File: src/rtl/phy_tx_framer.sv
// phy_tx_framer: GMII transmit framer. Wraps MAC payload bytes into a
// complete wire frame: preamble, SFD, payload, zero pad, FCS and
// inter-frame gap. Every gmii_* output and status pulse is registered.
module phy_tx_framer #(
   parameter int unsigned PREAMBLE_LEN = 7,
   parameter int unsigned MIN_FRAME    = 60,
   parameter int unsigned IFG_BYTES    = 12
) (
   input  logic       clk_125m,
   input  logic       sys_rst,
   input  logic [7:0] s_tdata,
   input  logic       s_tvalid,
   input  logic       s_tlast,
   input  logic       s_tuser,
   output logic       s_tready,
   output logic [7:0] gmii_txd,
   output logic       gmii_tx_en,
   output logic       gmii_tx_er,
   output logic       frame_done,
   output logic       underflow
);

   localparam logic [3:0]  PRE_W = 4'(PREAMBLE_LEN);
   localparam logic [15:0] MIN_W = 16'(MIN_FRAME);
   localparam logic [7:0]  IFG_W = 8'(IFG_BYTES);

   typedef enum logic [2:0] {
      S_IDLE,
      S_PREAMBLE,
      S_SFD,
      S_DATA,
      S_PAD,
      S_FCS,
      S_IFG
   } state_t;

   state_t      state, state_n;
   logic [3:0]  pre_cnt, pre_n;
   logic [15:0] byte_cnt, cnt_n, cnt_inc;
   logic [31:0] crc, crc_n;
   logic [1:0]  fcs_idx, fcs_n;
   logic [7:0]  ifg_cnt, ifg_n;
   logic        bad, bad_n;
   logic [7:0]  txd_n;
   logic        en_n, er_n, done_n, uf_n;

   // One byte of reflected CRC-32 (poly 0xEDB88320).
   function automatic logic [31:0] crc_next(input logic [31:0] c, input logic [7:0] d);
      logic [31:0] r;
      r = c ^ {24'h0, d};
      for (int unsigned i = 0; i < 8; i++) begin
         r = r[0] ? ((r >> 1) ^ 32'hEDB8_8320) : (r >> 1);
      end
      return r;
   endfunction

   // Payload is only accepted while the state register says DATA.
   assign s_tready = (state == S_DATA);
   assign cnt_inc  = (byte_cnt == 16'hFFFF) ? byte_cnt : byte_cnt + 16'd1;

   // State and output registers; reset returns the wire to idle at once.
   always_ff @(posedge clk_125m) begin
      if (sys_rst) begin
         state      <= S_IDLE;
         pre_cnt    <= '0;
         byte_cnt   <= '0;
         crc        <= '1;
         fcs_idx    <= '0;
         ifg_cnt    <= IFG_W;
         bad        <= 1'b0;
         gmii_txd   <= '0;
         gmii_tx_en <= 1'b0;
         gmii_tx_er <= 1'b0;
         frame_done <= 1'b0;
         underflow  <= 1'b0;
      end else begin
         state      <= state_n;
         pre_cnt    <= pre_n;
         byte_cnt   <= cnt_n;
         crc        <= crc_n;
         fcs_idx    <= fcs_n;
         ifg_cnt    <= ifg_n;
         bad        <= bad_n;
         gmii_txd   <= txd_n;
         gmii_tx_en <= en_n;
         gmii_tx_er <= er_n;
         frame_done <= done_n;
         underflow  <= uf_n;
      end
   end

   // Next state plus the byte to drive on the wire after the coming edge.
   // The state names the phase deciding the next byte, so DATA is already
   // active while the SFD is on the wire and the first payload byte follows
   // it without a bubble.
   always_comb begin
      state_n = state;
      pre_n   = pre_cnt;
      cnt_n   = byte_cnt;
      crc_n   = crc;
      fcs_n   = fcs_idx;
      ifg_n   = ifg_cnt;
      bad_n   = bad;
      txd_n   = '0;
      en_n    = 1'b0;
      er_n    = 1'b0;
      done_n  = 1'b0;
      uf_n    = 1'b0;
      case (state)
         S_IDLE: begin
            if (s_tvalid) begin
               en_n    = 1'b1;
               txd_n   = 8'h55;
               pre_n   = 4'd1;
               cnt_n   = '0;
               crc_n   = '1;
               bad_n   = 1'b0;
               fcs_n   = '0;
               state_n = (PRE_W == 4'd1) ? S_SFD : S_PREAMBLE;
            end
         end
         S_PREAMBLE: begin
            en_n  = 1'b1;
            txd_n = 8'h55;
            pre_n = pre_cnt + 4'd1;
            if (pre_cnt + 4'd1 == PRE_W) state_n = S_SFD;
         end
         S_SFD: begin
            en_n    = 1'b1;
            txd_n   = 8'hD5;
            state_n = S_DATA;
         end
         S_DATA: begin
            en_n = 1'b1;
            if (s_tvalid) begin
               txd_n = s_tdata;
               crc_n = crc_next(crc, s_tdata);
               cnt_n = cnt_inc;
               if (s_tlast) begin
                  bad_n   = s_tuser;
                  state_n = (cnt_inc < MIN_W) ? S_PAD : S_FCS;
               end
            end else begin
               er_n    = 1'b1;
               uf_n    = 1'b1;
               ifg_n   = '0;
               state_n = S_IFG;
            end
         end
         S_PAD: begin
            en_n  = 1'b1;
            crc_n = crc_next(crc, 8'h00);
            cnt_n = cnt_inc;
            if (cnt_inc >= MIN_W) state_n = S_FCS;
         end
         S_FCS: begin
            en_n  = 1'b1;
            er_n  = bad;
            txd_n = ~crc[7:0];
            crc_n = crc >> 8;
            fcs_n = fcs_idx + 2'd1;
            if (fcs_idx == 2'd3) begin
               done_n  = 1'b1;
               ifg_n   = '0;
               state_n = S_IFG;
            end
         end
         S_IFG: begin
            ifg_n = ifg_cnt + 8'd1;
            if (ifg_cnt + 8'd1 == IFG_W) state_n = S_IDLE;
         end
         default: state_n = S_IDLE;
      endcase
   end

endmodule

File: config.mk
export PLATFORM = asap7
export DESIGN_NAME = phy_tx_framer
export DESIGN_NICKNAME = d
export VERILOG_FILES = /design/src/rtl/phy_tx_framer.sv
export SDC_FILE = /design/constraint.sdc
export NUM_CORES = 1
export LEC_CHECK = 0
export BUFFER_PORTS_ARGS = -buffer_cell BUFx2_ASAP7_75t_R
export CAP_MARGIN = 20
export CORE_ASPECT_RATIO = 1.75
export CORE_MARGIN = 2.5
export CORE_UTILIZATION = 45
export CORNER = BC
export DETAILED_ROUTE_END_ITERATION = 10
export PLACE_DENSITY = 0.73
export SYNTH_ARGS = -nofsm -noshare
export SYNTH_HDL_FRONTEND = slang
export SYNTH_SLANG_ARGS = --single-unit
File: constraint.sdc
# times in ps, capacitances in fF
create_clock -name clk_125m -period 765 [get_ports clk_125m]
set_input_delay 153 -clock clk_125m [delete_from_list [all_inputs] [get_ports clk_125m]]
set_output_delay 153 -clock clk_125m [all_outputs]
set_load 3 [all_outputs]
* Word level (Yosys, flattened, before mapping)
Cells that the tools add are included.
Cells by class: add/subtract/negate cells 4, magnitude comparators 2, equality and inequality tests 19, multiplexer cells 51, bitwise gates (word level) 20, reduce and logical (&&, ||, !) cells 17
Operator list (count):
- 32-bit 2-to-1 mux | 18
- 13-bit NOT with 14-bit output | 16
- 32-bit case mux with 4 select lines | 1
- 16-bit 2-to-1 mux | 3
- 16-bit case mux with 3 select lines | 1
- 8-bit case mux with 5 select lines | 1
- 32-bit by 8-bit XOR with 32-bit output | 1
- 8-bit 2-to-1 mux | 3
- 8-bit case mux with 3 select lines | 1
- 3-bit 2-to-1 mux | 7
- 3-bit case mux with 7 select lines | 1
- 16-bit by 1-bit adder with 16-bit output (second input constant) | 1
- 16-bit == test (second input constant) | 1
- 16-bit by 6-bit >= comparator with 1-bit output (second input constant) | 1
- 16-bit by 6-bit less-than comparator with 1-bit output (second input constant) | 1
- 2-bit != test (second input constant) | 8
- 3-bit == test (second input constant) | 3
- 3-bit AND reduction | 3
- 8-bit by 1-bit adder with 8-bit output (second input constant) | 1
- 8-bit by 4-bit == test with 1-bit output (second input constant) | 1
- 8-bit NOT | 1
- 4-bit case mux with 2 select lines | 1
- 1-bit 2-to-1 mux | 7
- 7-bit 2-to-1 mux | 1
- 21 further kinds | 30
Storage, ports and cells: flip-flop bits (word level) 78, input bits 13, output and inout port bits 13

* Depth between registers and ports, before layout
Gate-level depths: netlist of the first run.
depth after elaboration 19, mapped depth 9, depth with buffers taken out 7

* Worst setup path after synthesis of the first run
OpenSTA, ideal clock, no wires.
kind in2reg, from input s_tdata[0], to register crc[20], library setup time 15.1 ps, data arrival time 323.9 ps, setup slack 426.0 ps, stages on the path 7, path through XNOR2x2 XOR2x2 XNOR2x2 XNOR2x2 XOR2x2 AO221x1 OA21x2
On the way: longest elaborated chain between the ends 16
Ends and longest elaborated chain:
- start: declaration | line 11 | input logic [7:0] s_tdata,
- 32-bit by 8-bit XOR with 32-bit output (*) | line 50 | r = c ^ {24'h0, d};
- 32-bit 2-to-1 mux (*) | line 52 | r = r[0] ? ((r >> 1) ^ 32'hEDB8_8320) : (r >> 1);
- 13-bit NOT with 14-bit output (no source line)
- 32-bit 2-to-1 mux (*) (2 in a row) | line 52
- 13-bit NOT with 14-bit output (no source line)
- 32-bit 2-to-1 mux (*) | line 52
- 13-bit NOT with 14-bit output (no source line)
- 32-bit 2-to-1 mux (*) (2 in a row) | line 52
- 13-bit NOT with 14-bit output (no source line)
- 32-bit 2-to-1 mux (*) | line 52
- 13-bit NOT with 14-bit output (no source line)
- 32-bit 2-to-1 mux (*) | line 52
- 32-bit 2-to-1 mux (*) | line 135 | if (s_tvalid) begin
- 32-bit case mux with 4 select lines (*) | line 109 | case (state)
- end signal: assignment | line 80 | crc <= crc_n;
- end: declaration | line 40 | logic [31:0] crc, crc_n;
Mark *: on every way between the ends. The rest lies on a longest branch, timed or not. The select of a mux whose other input is x is not followed. A chain may end at the register's enable or synchronous reset.

* Worst setup path in the final report of the first run
from register state[0], to output s_tready
On the way: longest elaborated chain between the ends 1
Ends and longest elaborated chain:
- start: declaration | line 37 | state_t state, state_n;
- start signal: assignment | line 77 | state <= state_n;
- 3-bit by 2-bit == test with 1-bit output | line 58 | assign s_tready = (state == S_DATA);
- end: declaration | line 15 | output logic s_tready,
No other way between the ends.

==> impl_metrics.env, run 1 <==
export IMPL_cp_required_ps=612
export IMPL_syn_inst=683
export IMPL_ys_async_sr_fraction_pct=0
export IMPL_fin_crit_ps=504
export IMPL_avgViaCountPerCell=7.49
export IMPL_start_util_pct=46.3
export IMPL_wl_per_cell_um=2.35
export IMPL_leakage_nw=65.3
export IMPL_htree_levels=3
export IMPL_power_frac_seq_pct=20.2
export IMPL_setup_worst_path_start="state[0]"
export IMPL_cts_sinks=78
export IMPL_max_slew_margin_pct=37.2
export IMPL_vias=6085
export IMPL_fin_worst_skew_ps=4.06
export IMPL_r2r_cells=8
export IMPL_p_per_area_nw_per_um2=13600
export IMPL_avgSynthCellArea_um2=0.129
export IMPL_die_h_um=23.5
export IMPL_std_cell_rows=67
export IMPL_max_cap_violations=0
export IMPL_fmax_ghz=1.98
export IMPL_crit_type="flop to output pin"
export IMPL_io_buffers=25
export IMPL_irDropWorstVdd_mv=4.03
export IMPL_tns_ps=0
export IMPL_antenna_left=0
export IMPL_grt_setup_unrepaired="false"
export IMPL_crit_buf_inv=3
export IMPL_yosys_cell_count_top_type="XNOR2x2"
export IMPL_fin_nets=686
export IMPL_netlist_top_cells_area="DFFHQNx1, XNOR2x2, XOR2x2, AO21x1, NAND2x1"
export IMPL_crit_end="s_tready"
export IMPL_gr_total_overflow=0
export IMPL_stdcell_count=812
export IMPL_hold_viol=0
export IMPL_synth_fp_nets=696
export IMPL_drive_above_1_share_pct=42.9
export IMPL_clkTransAtPathRegs_ps=21
export IMPL_cts_resized=0
export IMPL_ys_ff_latch=78
export IMPL_rrSetupSlack_ps=408
export IMPL_dp_cells=796
export IMPL_dieArea_um2=366
export IMPL_p_sw_share_pct=36.9
export IMPL_regToRegEndpoint="crc[1]"
export IMPL_hold_path_class="flop to flop"
export IMPL_worstSetupPathDepth=5
export IMPL_cts_setup_buffers=0
export IMPL_clock_latency_ps=50
export IMPL_gp_congestion=0.549
export IMPL_r2r_start="state[0]"
export IMPL_clk_path_buf_depth=2
export IMPL_wl_um=1910
export IMPL_synth_top_area_share_pct=25.8
export IMPL_dp_hpwl_um=1410
export IMPL_clockPowerShare_pct=9.8
export IMPL_diodes=0
export IMPL_drt_iter0_markers=143
export IMPL_worstMarginPinSlew_ps=201
export IMPL_numCtsBuffers=9
export IMPL_grt_pass1_vias=5612
export IMPL_dr_wl_m3_um=1110
export IMPL_m2_length_um=623
export IMPL_synth_cell_types=38
export IMPL_dr_pass1_iters=4
export IMPL_setup_violations_final=0
export IMPL_critPathMaxStageDelay_ps=81
export IMPL_arrival_ps=351
export IMPL_cts_tree="done"
export IMPL_area_delta_synth_final_pct=5.16
export IMPL_slowest_stage="INVx1"
export IMPL_grt_usage_pct=6.08
export IMPL_path_max_fanout=38
export IMPL_die_w_um=15.6
export IMPL_critPathTopFamily="buffers and inverters"
export IMPL_m4RoutedLength_um=112
export IMPL_crit_chain="BUFx3 > NOR2x1 > NAND2x1 > INVx1 > BUFx2"
export IMPL_status="completed"
export IMPL_cts_root_buf="BUFx4"
export IMPL_num_io_pins=26
export IMPL_yosysTopAreaCell="DFFHQNx1"
export IMPL_yosysSeqAreaShare_pct=25.8
export IMPL_intPower_w=0.000797
export IMPL_slew_violations=0
export IMPL_grt_max_degree=40
export IMPL_synth_warnings=1
export IMPL_switchingPower_w=0.000465
export IMPL_synth_ff_type="DFFHQNx1"
export IMPL_hold_buffers=0
export IMPL_core_area_um2=190
export IMPL_fin_crit_sh_pct=65.9
export IMPL_combinationalPowerShare_pct=70.0
export IMPL_mappedNetlistArea_um2=88.1
export IMPL_end_kind="output pin"
export IMPL_drc_errors=0
export IMPL_yosys_top_cells_count="XNOR2x2, DFFHQNx1, AO21x1"
export IMPL_start_kind="flop"
export IMPL_grt_pass1_wl_um=2920
-- final cells by class --
| type | count | area (um2) |
|---|---|---|
| Multi-Input combinational cell | 509 | 59.5 |
| Clock inverter | 4 | 0.627 |
| Inverter | 48 | 2.11 |
| Sequential cell | 78 | 22.7 |
| Fill cell | 969 | 97.8 |
| Timing Repair Buffer | 27 | 2.14 |
| Clock buffer | 12 | 1.66 |
| Tap cell | 134 | 3.91 |
-- power by group through the flow --
| stage | Sequential [W] | Clock, W | Combinational, W |
|---|---|---|---|
| 4_1_cts | 0.000255 | 0.000123 | 0.000878 |
| 3_3_place_gp | 0.000261 | 0 | 0.000864 |
| 5_1_grt | 0.000257 | 0.000128 | 0.000905 |
| 3_5_place_dp | 0.000261 | 0 | 0.000875 |
| 2_1_floorplan | 0.000236 | 0 | 0.000833 |
| 6_report | 0.000255 | 0.000123 | 0.000884 |
-- kinds of logic (layout without fill, tap and decap cells) --
family	Yosys count	in the layout	synth area share (%)
AND/OR/NAND/NOR	192	192	19.6
AO/OA/AOI/OAI	181	181	23.1
XOR/XNOR	136	136	24.8
buffers and inverters	96	91	6.70
flip-flops	78	78	25.8
-- state kept, by name, indices dropped and copies added, names as in the netlist --
signal	count
crc	32
byte_cnt	16
gmii_txd	8
ifg_cnt	8
pre_cnt	4
state	3
fcs_idx	2
bad	1
frame_done	1
gmii_tx_en	1
gmii_tx_er	1
underflow	1
-- metal layers --
metal / up-vias / GRT usage (%) / share of wire (%)
M7: - / 0 / 0
M6: 0 / 0 / 0
M5: 0 / 1.66 / 3.1
M4: 46 / 1.02 / 5.9
M3: 341 / 14.9 / 58
M2: 3406 / 11.2 / 33
M1: 2292 / - / -
-- through the flow --
stage                     setup WS [ps]  util (%)  instance area (um2)  hold slack, ps  total power [W]
after floorplan                     426         -                 88.1            41.5          0.00107
after global placement              336      47.3                 90.2            43.7          0.00112
after detailed placement            333      47.5                 90.4            43.6          0.00114
after CTS                           278      48.7                 92.7            44.3          0.00126
after global routing                257      48.7                 92.7            46.4          0.00129
final                               261      48.7                 92.7            44.1          0.00126
-- cell usage in the layout (no fill, tap or decap), types with 2 or more instances in the layout --
cell	count
AOI211x1	5
XNOR2x2	99
OR5x1	2
OR3x1	36
AO21x1	52
OR2x2	10
DFFHQNx1	78
OA22x2	4
XOR2x2	36
AOI21x1	15
OAI21x1	14
AND3x1	12
AOI22x1	6
NAND2x1	44
INVx5	2
BUFx2	26
AO22x1	3
OAI22x1	4
AO221x1	18
OR3x2	3
OA21x2	35
BUFx4	9
BUFx12	2
AND4x1	6
NOR2x1	32
AO32x1	4
INVx1	47
OR4x1	7
OA211x2	20
AND2x2	35
-- how the worst min path moves through the flow --
stage	start	end	slack, ps	cells past startpoint
2_1_floorplan	pre_cnt[0]	pre_cnt[0]	41	1
3_3_place_gp	pre_cnt[0]	pre_cnt[0]	44	1
3_5_place_dp	pre_cnt[0]	pre_cnt[0]	44	1
4_1_cts	pre_cnt[0]	pre_cnt[0]	44	1
5_1_grt	bad	gmii_tx_er	46	2
6_report	pre_cnt[0]	pre_cnt[0]	44	1
Note: power is estimated with default switching activity, not from simulation.
==> run 2, diff against run 1 <==
==> constraint.sdc (replaced) <==
# times in ps, capacitances in fF
create_clock -name clk_125m -period 470 [get_ports clk_125m]
set_input_delay 94 -clock clk_125m [delete_from_list [all_inputs] [get_ports clk_125m]]
set_output_delay 94 -clock clk_125m [all_outputs]
set_load 3 [all_outputs]
==> impl_metrics.env, run 2 (synthesized netlist as in run 1, its figures left out) <==
export IMPL_status="completed"
export IMPL_p_sw_share_pct=36.1
export IMPL_gr_usage_m3_pct=15.5
export IMPL_end_kind="output pin"
export IMPL_intPower_w=0.00133
export IMPL_wl_um=1940
export IMPL_fmax_ghz=2.89
export IMPL_antenna_left=0
export IMPL_holdWs_ps=44.1
export IMPL_irDropWorstVdd_mv=6.59
export IMPL_final_common_cell="XNOR2x2"
export IMPL_cts_root_buf="BUFx4"
export IMPL_hold_buffers=0
export IMPL_power_frac_seq_pct=20.4
export IMPL_avgViaCountPerCell=7.42
export IMPL_arrival_ps=252
export IMPL_grt_setup_unrepaired="false"
export IMPL_leakage_nw=66.0
export IMPL_gp_congestion=0.547
export IMPL_slew_violations=0
export IMPL_io_buffers=25
export IMPL_clkTransAtPathRegs_ps=20
export IMPL_dieArea_um2=366
export IMPL_gr_total_overflow=0
export IMPL_setup_worst_path_start="state[0]"
export IMPL_dr_pass1_iters=4
export IMPL_crit_type="flop to output pin"
export IMPL_busiest_layer="M3"
export IMPL_path_max_fanout=29
export IMPL_p_per_area_nw_per_um2=22300
export IMPL_vias=6042
export IMPL_grt_usage_pct=6.23
export IMPL_clockPowerShare_pct=11.3
export IMPL_wl_per_cell_um=2.38
export IMPL_cts_setup_buffers=0
export IMPL_combinationalPowerShare_pct=68.3
export IMPL_drc_errors=0
export IMPL_fillCellCount=945
export IMPL_crit_end="s_tready"
export IMPL_clk_path_buf_depth=2
export IMPL_clock_latency_ps=50
export IMPL_std_cell_rows=67
export IMPL_fin_crit_sh_pct=73.7
export IMPL_dp_hpwl_um=1420
export IMPL_die_h_um=23.5
export IMPL_cp_required_ps=376
export IMPL_hold_viol=0
export IMPL_reg_largest_list="crc: 32 flops, byte_cnt: 16 flops"
export IMPL_largest_reg_flops=32
export IMPL_regToRegEndpoint="crc[16]"
export IMPL_tns_ps=0
export IMPL_start_util_pct=46.3
export IMPL_drt_iter0_markers=163
export IMPL_regMostFlops="crc"
export IMPL_htree_levels=3
export IMPL_r2r_cells=7
export IMPL_rrSetupSlack_ps=148
export IMPL_max_slew_margin_pct=39.6
export IMPL_cts_tree="done"
export IMPL_drive_above_1_share_pct=43.1
export IMPL_grt_pass1_wl_um=2970
export IMPL_num_io_pins=26
export IMPL_core_area_um2=190
export IMPL_numCtsBuffers=9
export IMPL_fin_nets=689
export IMPL_fin_crit_ps=346
export IMPL_start_kind="flop"
export IMPL_cts_resized=0
export IMPL_grt_pass1_vias=5735
export IMPL_diodes=0
export IMPL_area_delta_synth_final_pct=5.82
export IMPL_cts_sinks=78
export IMPL_m4_usage_pct=1.11
export IMPL_fin_worst_skew_ps=4.38
export IMPL_max_cap_violations=0
export IMPL_layout_cells_most_common_list="XNOR2x2, DFFHQNx1, AO21x1"
export IMPL_grtUsagem2_pct=11.3
export IMPL_setup_violations_final=0
export IMPL_r2r_start="state[0]"
export IMPL_switchingPower_w=0.000751
export IMPL_worstMarginPinSlew_ps=193
export IMPL_grt_max_degree=39
export IMPL_die_w_um=15.6
export IMPL_hold_path_class="flop to flop"
run 2: layout make-up:
type                            instances  area, um2  area share, %
Clock buffer                           14       2.38           2.55
Clock inverter                          1      0.321          0.344
Inverter                               48       2.11           2.27
Multi-Input combinational cell        509       59.5           63.8
Sequential cell                        78       22.7           24.4
Tap cell                              134       3.91           4.19
Timing Repair Buffer                   30       2.32           2.49
run 2: layer usage:
layer / wire length [um] / vias to the layer above
M7: 0 / -
M6: 0 / 0
M5: 56 / 0
M4: 122 / 56
M3: 1150 / 337
M2: 605 / 3351
M1: - / 2298
run 2: worst min path at each step:
stage | start | endpoint | slack [ps] | cells past startpoint
6_report | bad | gmii_tx_er | 44 | 2
5_1_grt | bad | gmii_tx_er | 46 | 2
4_1_cts | pre_cnt[0] | pre_cnt[0] | 44 | 1
3_5_place_dp | pre_cnt[0] | pre_cnt[0] | 44 | 1
3_3_place_gp | pre_cnt[0] | pre_cnt[0] | 44 | 1
2_1_floorplan | pre_cnt[0] | pre_cnt[0] | 41 | 1
run 2: power groups by stage:
| stage | clock (W) | sequential (W) | combinational, W |
|---|---|---|---|
| 6_report | 0.000235 | 0.000425 | 0.00142 |
| 4_1_cts | 0.000236 | 0.000424 | 0.00141 |
| 3_3_place_gp | 0 | 0.000434 | 0.00140 |
| 2_1_floorplan | 0 | 0.000384 | 0.00136 |
| 5_1_grt | 0.000244 | 0.000428 | 0.00146 |
| 3_5_place_dp | 0 | 0.000435 | 0.00141 |
run 2: critical path, stage by stage (launching register included):
cell	delay, ps
DFFHQNx1	81
NOR2x1	33
NAND2x1	18
INVx1	9
BUFx3	28
BUFx2	28
run 2: through the flow:
stage | utilization, % | instances | power [W] | worst slack, ps | area, um2
floorplan | - | 683 | 0.00174 | 190 | 88.1
global placement | 47.5 | 799 | 0.00183 | 151 | 90.6
detailed placement | 47.5 | 799 | 0.00184 | 148 | 90.6
CTS | 49.0 | 814 | 0.00208 | 127 | 93.3
global route | 49.0 | 814 | 0.00213 | 116 | 93.3
finish | 49.0 | 814 | 0.00208 | 124 | 93.3
